<file path="src/rtl/seq_gen_tx_if.sv">
// seq_gen_tx_if -- handshake/data bundle for the serial pattern transmitter.
//   start     : request to begin a transmission (master -> slave)
//   pat       : PAT_W-bit pattern, sent MSB first (master -> slave)
//   reps      : number of back-to-back repetitions, 0..15 (master -> slave)
//   out       : serial data bit (slave -> master)
//   out_valid : out carries a pattern bit (slave -> master)
//   busy      : transmitter is sending (slave -> master)
//   done      : one-cycle completion pulse (slave -> master)
interface seq_gen_tx_if #(
  parameter int PAT_W = 4
);
  logic             start;
  logic [PAT_W-1:0] pat;
  logic [3:0]       reps;
  logic             out;
  logic             out_valid;
  logic             busy;
  logic             done;

  modport master (
    output start, pat, reps,
    input  out, out_valid, busy, done
  );

  modport slave (
    input  start, pat, reps,
    output out, out_valid, busy, done
  );
endinterface

</file>
<file path="src/rtl/seq_gen_tx.sv">
// seq_gen_tx -- serializes a PAT_W-bit pattern MSB first, repeated 'reps'
// times back to back, then emits a one-cycle done pulse.
// Ports:
//   clk : clock, all state changes on its rising edge
//   rst : synchronous active-high reset
//   bus : seq_gen_tx_if slave modport (start/pat/reps in, out/out_valid/busy/done out)
// Every output is a register updated together with the state, so the value
// seen in a cycle always corresponds to the state held in that cycle.
module seq_gen_tx #(
  parameter int   PAT_W    = 4,
  parameter logic IDLE_BIT = 1'b0
) (
  input  logic            clk,
  input  logic            rst,
  seq_gen_tx_if.slave     bus
);

  localparam int BIT_W = (PAT_W > 1) ? $clog2(PAT_W) : 1;
  localparam logic [BIT_W-1:0] LAST_BIT = BIT_W'(PAT_W - 1);

  typedef enum logic [1:0] {
    IDLE = 2'd0,
    SEND = 2'd1,
    DONE = 2'd2
  } state_t;

  state_t           state_reg;
  logic [PAT_W-1:0] pat_reg;    // captured pattern, reloaded for each repetition
  logic [PAT_W-1:0] shift_reg;  // bits of the current repetition not yet on out
  logic [3:0]       rep_cnt;    // repetitions remaining, including the current one
  logic [BIT_W-1:0] bit_cnt;    // index of the bit currently on out
  logic             out_reg;
  logic             out_valid_reg;
  logic             busy_reg;
  logic             done_reg;

  always_ff @(posedge clk) begin
    if (rst) begin
      state_reg     <= IDLE;
      pat_reg       <= '0;
      shift_reg     <= '0;
      rep_cnt       <= '0;
      bit_cnt       <= '0;
      out_reg       <= IDLE_BIT;
      out_valid_reg <= 1'b0;
      busy_reg      <= 1'b0;
      done_reg      <= 1'b0;
    end else begin
      case (state_reg)
        IDLE: begin
          out_reg       <= IDLE_BIT;
          out_valid_reg <= 1'b0;
          busy_reg      <= 1'b0;
          done_reg      <= 1'b0;
          if (bus.start) begin
            if (bus.reps != 4'd0) begin
              // The MSB goes straight to out so it is visible the cycle
              // after start is sampled; the remainder waits in shift_reg.
              pat_reg       <= bus.pat;
              shift_reg     <= bus.pat << 1;
              rep_cnt       <= bus.reps;
              bit_cnt       <= '0;
              out_reg       <= bus.pat[PAT_W-1];
              out_valid_reg <= 1'b1;
              busy_reg      <= 1'b1;
              state_reg     <= SEND;
            end else begin
              done_reg  <= 1'b1;
              state_reg <= DONE;
            end
          end
        end

        SEND: begin
          if (bit_cnt == LAST_BIT) begin
            if (rep_cnt > 4'd1) begin
              // Seamless reload: first bit of the next repetition follows
              // the last bit of this one with no gap.
              rep_cnt   <= rep_cnt - 4'd1;
              bit_cnt   <= '0;
              out_reg   <= pat_reg[PAT_W-1];
              shift_reg <= pat_reg << 1;
            end else begin
              rep_cnt       <= '0;
              out_reg       <= IDLE_BIT;
              out_valid_reg <= 1'b0;
              busy_reg      <= 1'b0;
              done_reg      <= 1'b1;
              state_reg     <= DONE;
            end
          end else begin
            bit_cnt   <= bit_cnt + BIT_W'(1);
            out_reg   <= shift_reg[PAT_W-1];
            shift_reg <= shift_reg << 1;
          end
        end

        DONE: begin
          out_reg       <= IDLE_BIT;
          out_valid_reg <= 1'b0;
          busy_reg      <= 1'b0;
          done_reg      <= 1'b0;
          state_reg     <= IDLE;
        end

        default: begin
          out_reg       <= IDLE_BIT;
          out_valid_reg <= 1'b0;
          busy_reg      <= 1'b0;
          done_reg      <= 1'b0;
          state_reg     <= IDLE;
        end
      endcase
    end
  end

  assign bus.out       = out_reg;
  assign bus.out_valid = out_valid_reg;
  assign bus.busy      = busy_reg;
  assign bus.done      = done_reg;

endmodule

</file>
<file path="src/flat_wrapper.sv">
// flat-port wrapper written by rule: the top's interface ports become plain ports
module seq_gen_tx_flat 
#(
  parameter int   PAT_W    = 4,
  parameter logic IDLE_BIT = 1'b0
)
  (clk, rst, bus_start, bus_pat, bus_reps, bus_out, bus_out_valid, bus_busy, bus_done);
  seq_gen_tx_if #(.PAT_W(PAT_W)) bus_i ();
  input  logic clk;
  input  logic rst;
  input wire logic [$bits(bus_i.start)-1:0] bus_start;
  input wire logic [$bits(bus_i.pat)-1:0] bus_pat;
  input wire logic [$bits(bus_i.reps)-1:0] bus_reps;
  output wire logic [$bits(bus_i.out)-1:0] bus_out;
  output wire logic [$bits(bus_i.out_valid)-1:0] bus_out_valid;
  output wire logic [$bits(bus_i.busy)-1:0] bus_busy;
  output wire logic [$bits(bus_i.done)-1:0] bus_done;
  assign bus_i.start = bus_start;
  assign bus_i.pat = bus_pat;
  assign bus_i.reps = bus_reps;
  assign bus_out = bus_i.out;
  assign bus_out_valid = bus_i.out_valid;
  assign bus_busy = bus_i.busy;
  assign bus_done = bus_i.done;
  seq_gen_tx #(.PAT_W(PAT_W), .IDLE_BIT(IDLE_BIT)) u_core (.clk(clk), .rst(rst), .bus(bus_i));
endmodule
</file>
<file path="config.mk">
export PLATFORM = ihp-sg13g2
export DESIGN_NAME = seq_gen_tx_flat
export DESIGN_NICKNAME = d
export VERILOG_FILES = /design/src/rtl/seq_gen_tx_if.sv /design/src/rtl/seq_gen_tx.sv /design/src/flat_wrapper.sv
export SDC_FILE = /design/constraint.sdc
export NUM_CORES = 1
export LEC_CHECK = 0
export BUFFER_PORTS_ARGS = -buffer_cell sg13g2_buf_2
export CAP_MARGIN = 20
export CORE_AREA = 18 18 81 84
export CTS_BUF_LIST = sg13g2_buf_8
export DETAILED_ROUTE_END_ITERATION = 7
export DIE_AREA = 0 0 99 102
export HOLD_SLACK_MARGIN = 0.1
export PLACE_DENSITY = 0.67
export SKIP_LAST_GASP = 1
export SYNTH_ARGS = -nofsm -noshare
export SYNTH_HDL_FRONTEND = slang
export SYNTH_SLANG_ARGS = --single-unit
</file>
<file path="constraint.sdc">
create_clock -name clk -period 1.32 [get_ports clk]
set_clock_uncertainty 0.2 [all_clocks]
set_input_delay 0.066 -clock clk [delete_from_list [all_inputs] [get_ports clk]]
set_output_delay 0.066 -clock clk [all_outputs]
set_load 0.005 [all_outputs]
</file>
==> out/results.md, run 1 <==
| Metric | Value | Unit |
| --- | --- | --- |
| Synth top area cells | sg13g2_dfrbpq_1 48%, sg13g2_a21oi_1 6.0%, sg13g2_a221oi_1 4.8% | - |
| Max Transition Viols Final | 0 | - |
| Setup slack of the worst register-to-register path | 0.05 | ns |
| Area of the placeable core | 4010 | um^2 |
| Count of H-tree levels built during CTS | 2 | - |
| Worst slew pin tran | 0.263 | ns |
| Area enclosed by the die boundary | 10100 | um^2 |
| Number of max-fanout violations in the final report | 0 | - |
| Port buffer count | 14 | - |
| Worst Setup Slack post-DPL | 0.0588 | ns |
| Relative slew slack | 0.895 | - |
| Power per Cell Area | 576 | nW/um^2 |
| Area post-placement | 2080 | um^2 |
| Share of final-layout standard cells stronger than drive strength 1 | 0.166 | - |
| Cells after synthesis | 113 | - |
| Final antenna diode count | 0 | - |
| Final Net Count | 180 | - |
| Detailed-route wire length per cell | 20.6 | um |
| Max Fclk | 788 | MHz |
| Warnings, synthesis | 1 | - |
| Share of the synthesized area in the top cell type | 0.482 | - |
| Routability-driven placement congestion ratio | 0.471 | - |
| Maximum ir drop on the vdd rail | 0.00344 | V |
| Vias after detailed routing | 1012 | - |
| Worst-case setup margin in the final layout | 0.0509 | ns |
| Clock-pin slew of the registers on the worst-case setup and hold paths | 0.02 | ns |
| Required time at the endpoint of the critical path | 1.12 | ns |
| I/O pin count | 15 | - |
| Total wire length after detailed routing | 3.47 | mm |
| Kind of end point of the critical path | flip-flop | - |
| Vias in the first global route | 1013 | - |
| Die height | 102 | um |
| Num CTS Buffers | 5 | - |
| Initial DRC Count | 55 | - |
| Mean number of vias per cell | 5.99 | - |
| Mean area per synthesized cell | 16.2 | um^2 |
| Reported max-cap violation count | 0 | - |
| DR DRC count | 0 | - |
| Tcrit/Tclk final | 0.961 | - |
| Setup repair after global routing missed its margin | true | - |
| Critical-path cell list | inv_1 > nand3_1 > dlygate4sd3_1 > a21oi_1 > nor4_2 | - |
| Die span in x | 99 | um |
| Fin util | 0.604 | - |
| Library cell occupying the most area in the post-synthesis netlist | sg13g2_dfrbpq_1 | - |
| First-pass GRT wire length | 5.90 | mm |
| Delay of the slowest cell on the worst path | 0.38 | ns |
| Total standard cell area after synthesis | 1830 | um^2 |
| Synth-to-Final Area Change | 32.4 | % |
| Final hold viol count | 0 | - |
| Clock insertion delay at the later pin of the skew report | 0.14 | ns |
| Number of antenna violations at the first check in global routing | 0 | - |
| Post-route antenna net violation count | 0 | - |
| Number of buffers between clock root and the deepest sink | 2 | - |
| Starting utilization of the core area | 0.456 | - |
| Global Route Usage Sum | 0.0543 | - |
| Setup CP Type | flip-flop to flip-flop | - |
| Unique masters post-synth | 29 | - |
| Buffering stage count on the worst path with inverters included | 2 | - |
| Worst min-delay path category | flip-flop to flip-flop | - |
| Data arrival at the endpoint of the critical path | 1.07 | ns |
| CP delay by family, top | buffers and inverters | - |
| Sinks on Clock Net | 18 | - |
| Static power due to leakage | 114 | nW |
| Fin Setup TNS | 0 | ns |
| Final std cell area, no fill | 2420 | um^2 |
| Critical Path Fanout Max | 5 | - |
| Post-route minimum period | 1.27 | ns |
| Tap Count | 0 | - |
| Worst Hold Margin | 0.102 | ns |
| Clock tree root driver cell | sg13g2_buf_8 | - |
| Slowest CP cell | sg13g2_dlygate4sd3_1 | - |
| Ys flop type | sg13g2_dfrbpq_1 | - |
| Pin count of the biggest net entering global routing | 9 | - |
| Result of the run | complete, no violations | - |
| CTS tree | done | - |
| DRT Pass-1 Iters | 4 | - |
| Nature of the critical path startpoint | flip-flop | - |
| Final number of setup-violating endpoints | 0 | - |
| Rows | 17 | - |
| Sequential area share after synthesis | 0.482 | - |
| Final HPWL from detailed placement | 2.60 | mm |
| Overflow left after global routing | 0 | - |
| Flip-flop and latch count after synthesis | 18 | - |
-- final cells by class --
type,count,area (um^2)
Sequential cell,18,884
Multi-Input combinational cell,85,847
Tie cell,18,131
Fill cell,217,1590
Clock buffer,5,118
Inverter,3,18.1
Timing Repair Buffer,38,414
Clock inverter,2,10.9
-- synthesized netlist by cell type, types with 3 or more instances --
master,count
sg13g2_nor3_1,8
sg13g2_and3_1,4
sg13g2_dfrbpq_1,18
sg13g2_o21ai_1,8
sg13g2_nand2b_1,5
sg13g2_a221oi_1,6
sg13g2_nand4_1,5
sg13g2_nand2_1,11
sg13g2_a22oi_1,3
sg13g2_nand3_1,3
sg13g2_a21oi_1,12
sg13g2_nor2_1,7
-- power breakdown --
part | internal, mW | switching, mW | total, mW
logic | 0.0799 | 0.0849 | 0.165
clock network | 0.283 | 0.144 | 0.427
registers | 0.787 | 0.0175 | 0.805
-- tightest hold or removal path, cell delays in order (launching register included) --
cell and delay, ns:
sg13g2_dfrbpq_1 0.17, sg13g2_nand2_1 0.03, sg13g2_a21oi_1 0.06
-- logic make-up after synthesis --
family	count (synthesis)	synth area share
AO/OA/AOI/OAI	30	0.172
flip-flops	18	0.482
XOR/XNOR	1	0.00794
other	1	0.00397
buffers and inverters	9	0.0566
AND/OR/NAND/NOR	54	0.278
-- routing by layer --
metal / vias to the layer above / global-route usage / wire (um)
Metal1: 519 / - / -
Metal2: 458 / 0.140 / 1810
Metal3: 33 / 0.0832 / 1470
Metal4: 2 / 0 / 177
Metal5: - / 0 / 12
-- per-stage QoR --
step,power [mW],instances
2_1_floorplan,0.910,130
3_3_place_gp,0.943,150
3_5_place_dp,0.946,150
4_1_cts,1.40,169
5_1_grt,1.46,169
6_report,1.40,169
-- timing repair --
item	in CTS	in global routing
hold buffers	12	0
setup endpoints to repair	0	2
setup buffers	0	0
hold endpoints to repair	16	0
resized for setup	0	2
-- layout by cell type (no fill, tap or decap), types with 2 or more instances in the layout --
cell type              n
sg13g2_a21oi_1        12
sg13g2_a221oi_1        6
sg13g2_a22oi_1         3
sg13g2_and3_1          4
sg13g2_buf_1          10
sg13g2_buf_2          16
sg13g2_buf_8           5
sg13g2_dfrbpq_1       17
sg13g2_dlygate4sd3_1  12
sg13g2_inv_1           4
sg13g2_nand2_1        11
sg13g2_nand2b_1        5
sg13g2_nand3_1         3
sg13g2_nand4_1         5
sg13g2_nor2_1          7
sg13g2_nor2b_2         2
sg13g2_nor3_1          8
sg13g2_o21ai_1         8
sg13g2_or2_1           2
sg13g2_tiehi          18
-- worst paths after layout --
path / start / end / cells after the start
worst min-delay path: u_core.pat_reg[0]$_SDFFE_PP0P_ / u_core.pat_reg[0]$_SDFFE_PP0P_ / 2
worst min register to register: u_core.pat_reg[0]$_SDFFE_PP0P_ / u_core.pat_reg[0]$_SDFFE_PP0P_ / 2
worst max-delay path: u_core.state_reg[1]$_SDFFE_PP0P_ / u_core.bit_cnt[1]$_SDFFE_PP0P_ / 5
worst max register to register: u_core.state_reg[1]$_SDFFE_PP0P_ / u_core.bit_cnt[1]$_SDFFE_PP0P_ / 5
No activity file was read; power rests on OpenSTA's default activity.
==> inputs of run 2 (changes only) <==
--- a/config.mk
+++ b/config.mk
@@ -12,7 +12,7 @@
 export DETAILED_ROUTE_END_ITERATION = 7
 export DIE_AREA = 0 0 99 102
 export HOLD_SLACK_MARGIN = 0.1
-export PLACE_DENSITY = 0.67
+export PLACE_DENSITY = 0.75
 export SKIP_LAST_GASP = 1
 export SYNTH_ARGS = -nofsm -noshare
 export SYNTH_HDL_FRONTEND = slang
==> run 2 against run 1 <==
Effect of this change: critical path depth increased by 1; design area is 1.6% higher; non-clock buffer count up 7; core utilization grew 0.95 points; via count rose by 2.6%; final cell count increased by 4.1%.
==> out/results.md, run 2 (synthesis gave the netlist of run 1 again) <==
| Metric | Value | Unit | vs previous |
| --- | --- | --- | --- |
| Max Transition Viols Final | 0 | - | unchanged |
| Post-route minimum period | 1.26 | ns | -0.00443 ns |
| Worst hold path endpoint | u_core.pat_reg[2]$_SDFFE_PP0P_ | - |  |
| Rows | 17 | - | unchanged |
| Clock-pin slew of the registers on the worst-case setup and hold paths | 0.03 | ns | about the same |
| Vias after detailed routing | 1038 | - | +2.6% |
| Worst r2r path cells | 6 | - | +1 |
| Final number of setup-violating endpoints | 0 | - | unchanged |
| Number of antenna violations at the first check in global routing | 0 | - | unchanged |
| Fraction of Metal4 tracks used by global routing | 0.000470 | - | +0.000470 |
| Global route hottest layer | Metal2 | - |  |
| Final hold viol count | 0 | - | unchanged |
| Setup CP Type | flip-flop to flip-flop | - |  |
| Num CTS Buffers | 5 | - | unchanged |
| Die span in x | 99 | um | unchanged |
| Final std cell area, no fill | 2460 | um^2 | +1.6% |
| Worst-case setup margin in the final layout | 0.0553 | ns | +0.00443 ns |
| Power per Cell Area | 572 | nW/um^2 | -0.73% |
| CTS tree | done | - |  |
| Startpoint of the lowest-slack hold path | u_core.pat_reg[2]$_SDFFE_PP0P_ | - |  |
| PnR Total Power | 1.41 | mW | +0.84% |
| Final HPWL from detailed placement | 2.61 | mm | +0.40% |
| Worst R2R End | u_core.shift_reg[3]$_SDFFE_PP0P_ | - |  |
| Area enclosed by the die boundary | 10100 | um^2 | unchanged |
| First-pass GRT wire length | 5.90 | mm | unchanged |
| Metal2 demand-to-capacity share in global routing | 0.158 | - | +0.0188 |
| Metal3 Usage GRT | 0.0699 | - | -0.0134 |
| Die height | 102 | um | unchanged |
| Fin util | 0.614 | - | +0.00950 |
| Global Route Usage Sum | 0.0549 | - | +0.000521 |
| Area of the placeable core | 4010 | um^2 | unchanged |
| Worst slew pin tran | 0.232 | ns | -0.0308 ns |
| Critical Path Fanout Max | 7 | - | +2 |
| Setup slack of the worst register-to-register path | 0.06 | ns | about the same |
| Placed cells | 150 | - | unchanged |
| Cell Count, Final, Fillers Out | 176 | - | +4.1% |
| Count of H-tree levels built during CTS | 2 | - | unchanged |
| Min-Delay Path Depth | 2 | - | unchanged |
| Sinks on Clock Net | 18 | - | unchanged |
| Synth-to-Final Area Change | 34.5 | % |  |
| Port buffer count | 14 | - | unchanged |
| I/O pin count | 15 | - | unchanged |
| Nature of the critical path startpoint | flip-flop | - |  |
| Routability-driven placement congestion ratio | 0.440 | - | -6.6% |
| Tap Count | 0 | - | unchanged |
| Number of max-fanout violations in the final report | 0 | - | unchanged |
| Overflow left after global routing | 0 | - | unchanged |
| Static power due to leakage | 115 | nW | +0.54% |
| Post-route antenna net violation count | 0 | - | unchanged |
| Critical register-to-register path startpoint | u_core.state_reg[0]$_SDFFE_PP0P_ | - |  |
| Tcrit/Tclk final | 0.958 | - | -0.00335 |
| Total wire length after detailed routing | 3.67 | mm | +5.5% |
| Result of the run | complete, no violations | - |  |
| Maximum ir drop on the vdd rail | 0.00402 | V | +17% |
| Fill count | 202 | - | -6.9% |
| Clock tree root driver cell | sg13g2_buf_8 | - |  |
| Area of the multi-input gates | 836 | um^2 | -1.3% |
| Pin count of the biggest net entering global routing | 9 | - | unchanged |
| Data arrival at the endpoint of the critical path | 1.08 | ns | about the same |
| Highest-count cells in the layout ignoring fill and taps | 18 x sg13g2_dfrbpq_1, 18 x sg13g2_tiehi, 17 x sg13g2_buf_1 | - |  |
| Final Net Count | 187 | - | +3.9% |
| Worst min-delay path category | flip-flop to flip-flop | - |  |
| DR DRC count | 0 | - | unchanged |
| Max Fclk | 791 | MHz | +0.35% |
| Required time at the endpoint of the critical path | 1.14 | ns | +0.02 ns |
| Mean number of vias per cell | 5.90 | - | -1.5% |
| Starting utilization of the core area | 0.456 | - | unchanged |
| Number of buffers between clock root and the deepest sink | 2 | - | unchanged |
| Area post-placement | 2080 | um^2 | about the same |
| Detailed-route wire length per cell | 20.8 | um | +1.3% |
| Share of final-layout standard cells stronger than drive strength 1 | 0.148 | - | -0.0180 |
| Vias in the first global route | 982 | - | -3.1% |
| Relative slew slack | 0.908 | - | +0.0123 |
| DRT Pass-1 Iters | 4 | - | unchanged |
| Initial DRC Count | 95 | - | +73% |
| Clock insertion delay at the later pin of the skew report | 0.14 | ns | about the same |
| FF/Latch Area | 882 | um^2 | -0.21% |
| Final antenna diode count | 0 | - | unchanged |
| Kind of end point of the critical path | flip-flop | - |  |
| Reported max-cap violation count | 0 | - | unchanged |
| Worst Setup Slack post-DPL | 0.00933 | ns | -0.0494 ns |
-- run 2: worst max-delay path: stages, from the launching register on --
cell and delay (ns):
sg13g2_dfrbpq_1 0.26, sg13g2_nor2b_2 0.19, sg13g2_buf_1 0.10, sg13g2_buf_1 0.12
sg13g2_o21ai_1 0.08, sg13g2_a221oi_1 0.09, sg13g2_nand2b_1 0.09
-- run 2: area by class of cell --
cell class	instances	area share
Timing Repair Buffer	45	0.189
Inverter	3	0.00737
Clock inverter	2	0.00442
Multi-Input combinational cell	85	0.340
Tie cell	18	0.0531
Sequential cell	18	0.358
Clock buffer	5	0.0479
-- run 2: repair_timing --
item	4_1_cts	5_1_grt
setup buffers	3	4
hold endpoints to repair	17	0
pin swaps	1	1
gates resized for setup	0	0
hold buffers	12	0
setup endpoints to repair	1	6
-- run 2: stage by stage --
step                hold slack, ns  TNS [ns]
detailed placement          0.0326         0
global placement            0.0296         0
finish                       0.101         0
global route                 0.113   -0.0305
floorplan                  -0.0282         0
CTS                          0.104         0
-- run 2: routing by layer --
| layer | vias to the layer above | share of wire | wire (um) |
|---|---|---|---|
| Metal5 | - | 0 | 0 |
| Metal4 | 0 | 0.11 | 409 |
| Metal3 | 63 | 0.35 | 1290 |
| Metal2 | 439 | 0.54 | 1960 |
| Metal1 | 536 | - | - |
-- run 2: worst max path at each step --
stage / from / to / cells past startpoint
after floorplan: u_core.state_reg[0]$_SDFFE_PP0P_ / u_core.shift_reg[1]$_SDFFE_PP0P_ / 5
after global placement: u_core.state_reg[0]$_SDFFE_PP0P_ / u_core.shift_reg[3]$_SDFFE_PP0P_ / 5
after detailed placement: u_core.rep_cnt[3]$_SDFFE_PP0P_ / u_core.shift_reg[3]$_SDFFE_PP0P_ / 5
after CTS: u_core.state_reg[0]$_SDFFE_PP0P_ / u_core.shift_reg[3]$_SDFFE_PP0P_ / 5
after global routing: u_core.state_reg[0]$_SDFFE_PP0P_ / u_core.shift_reg[1]$_SDFFE_PP0P_ / 5
final: u_core.state_reg[0]$_SDFFE_PP0P_ / u_core.shift_reg[3]$_SDFFE_PP0P_ / 6
-- run 2: power by group --
group	internal (mW)	switching [mW]	total [mW]
Sequential	0.786	0.0180	0.804
Combinational	0.0844	0.0907	0.175
Clock	0.283	0.145	0.428
Total	1.15	0.254	1.41
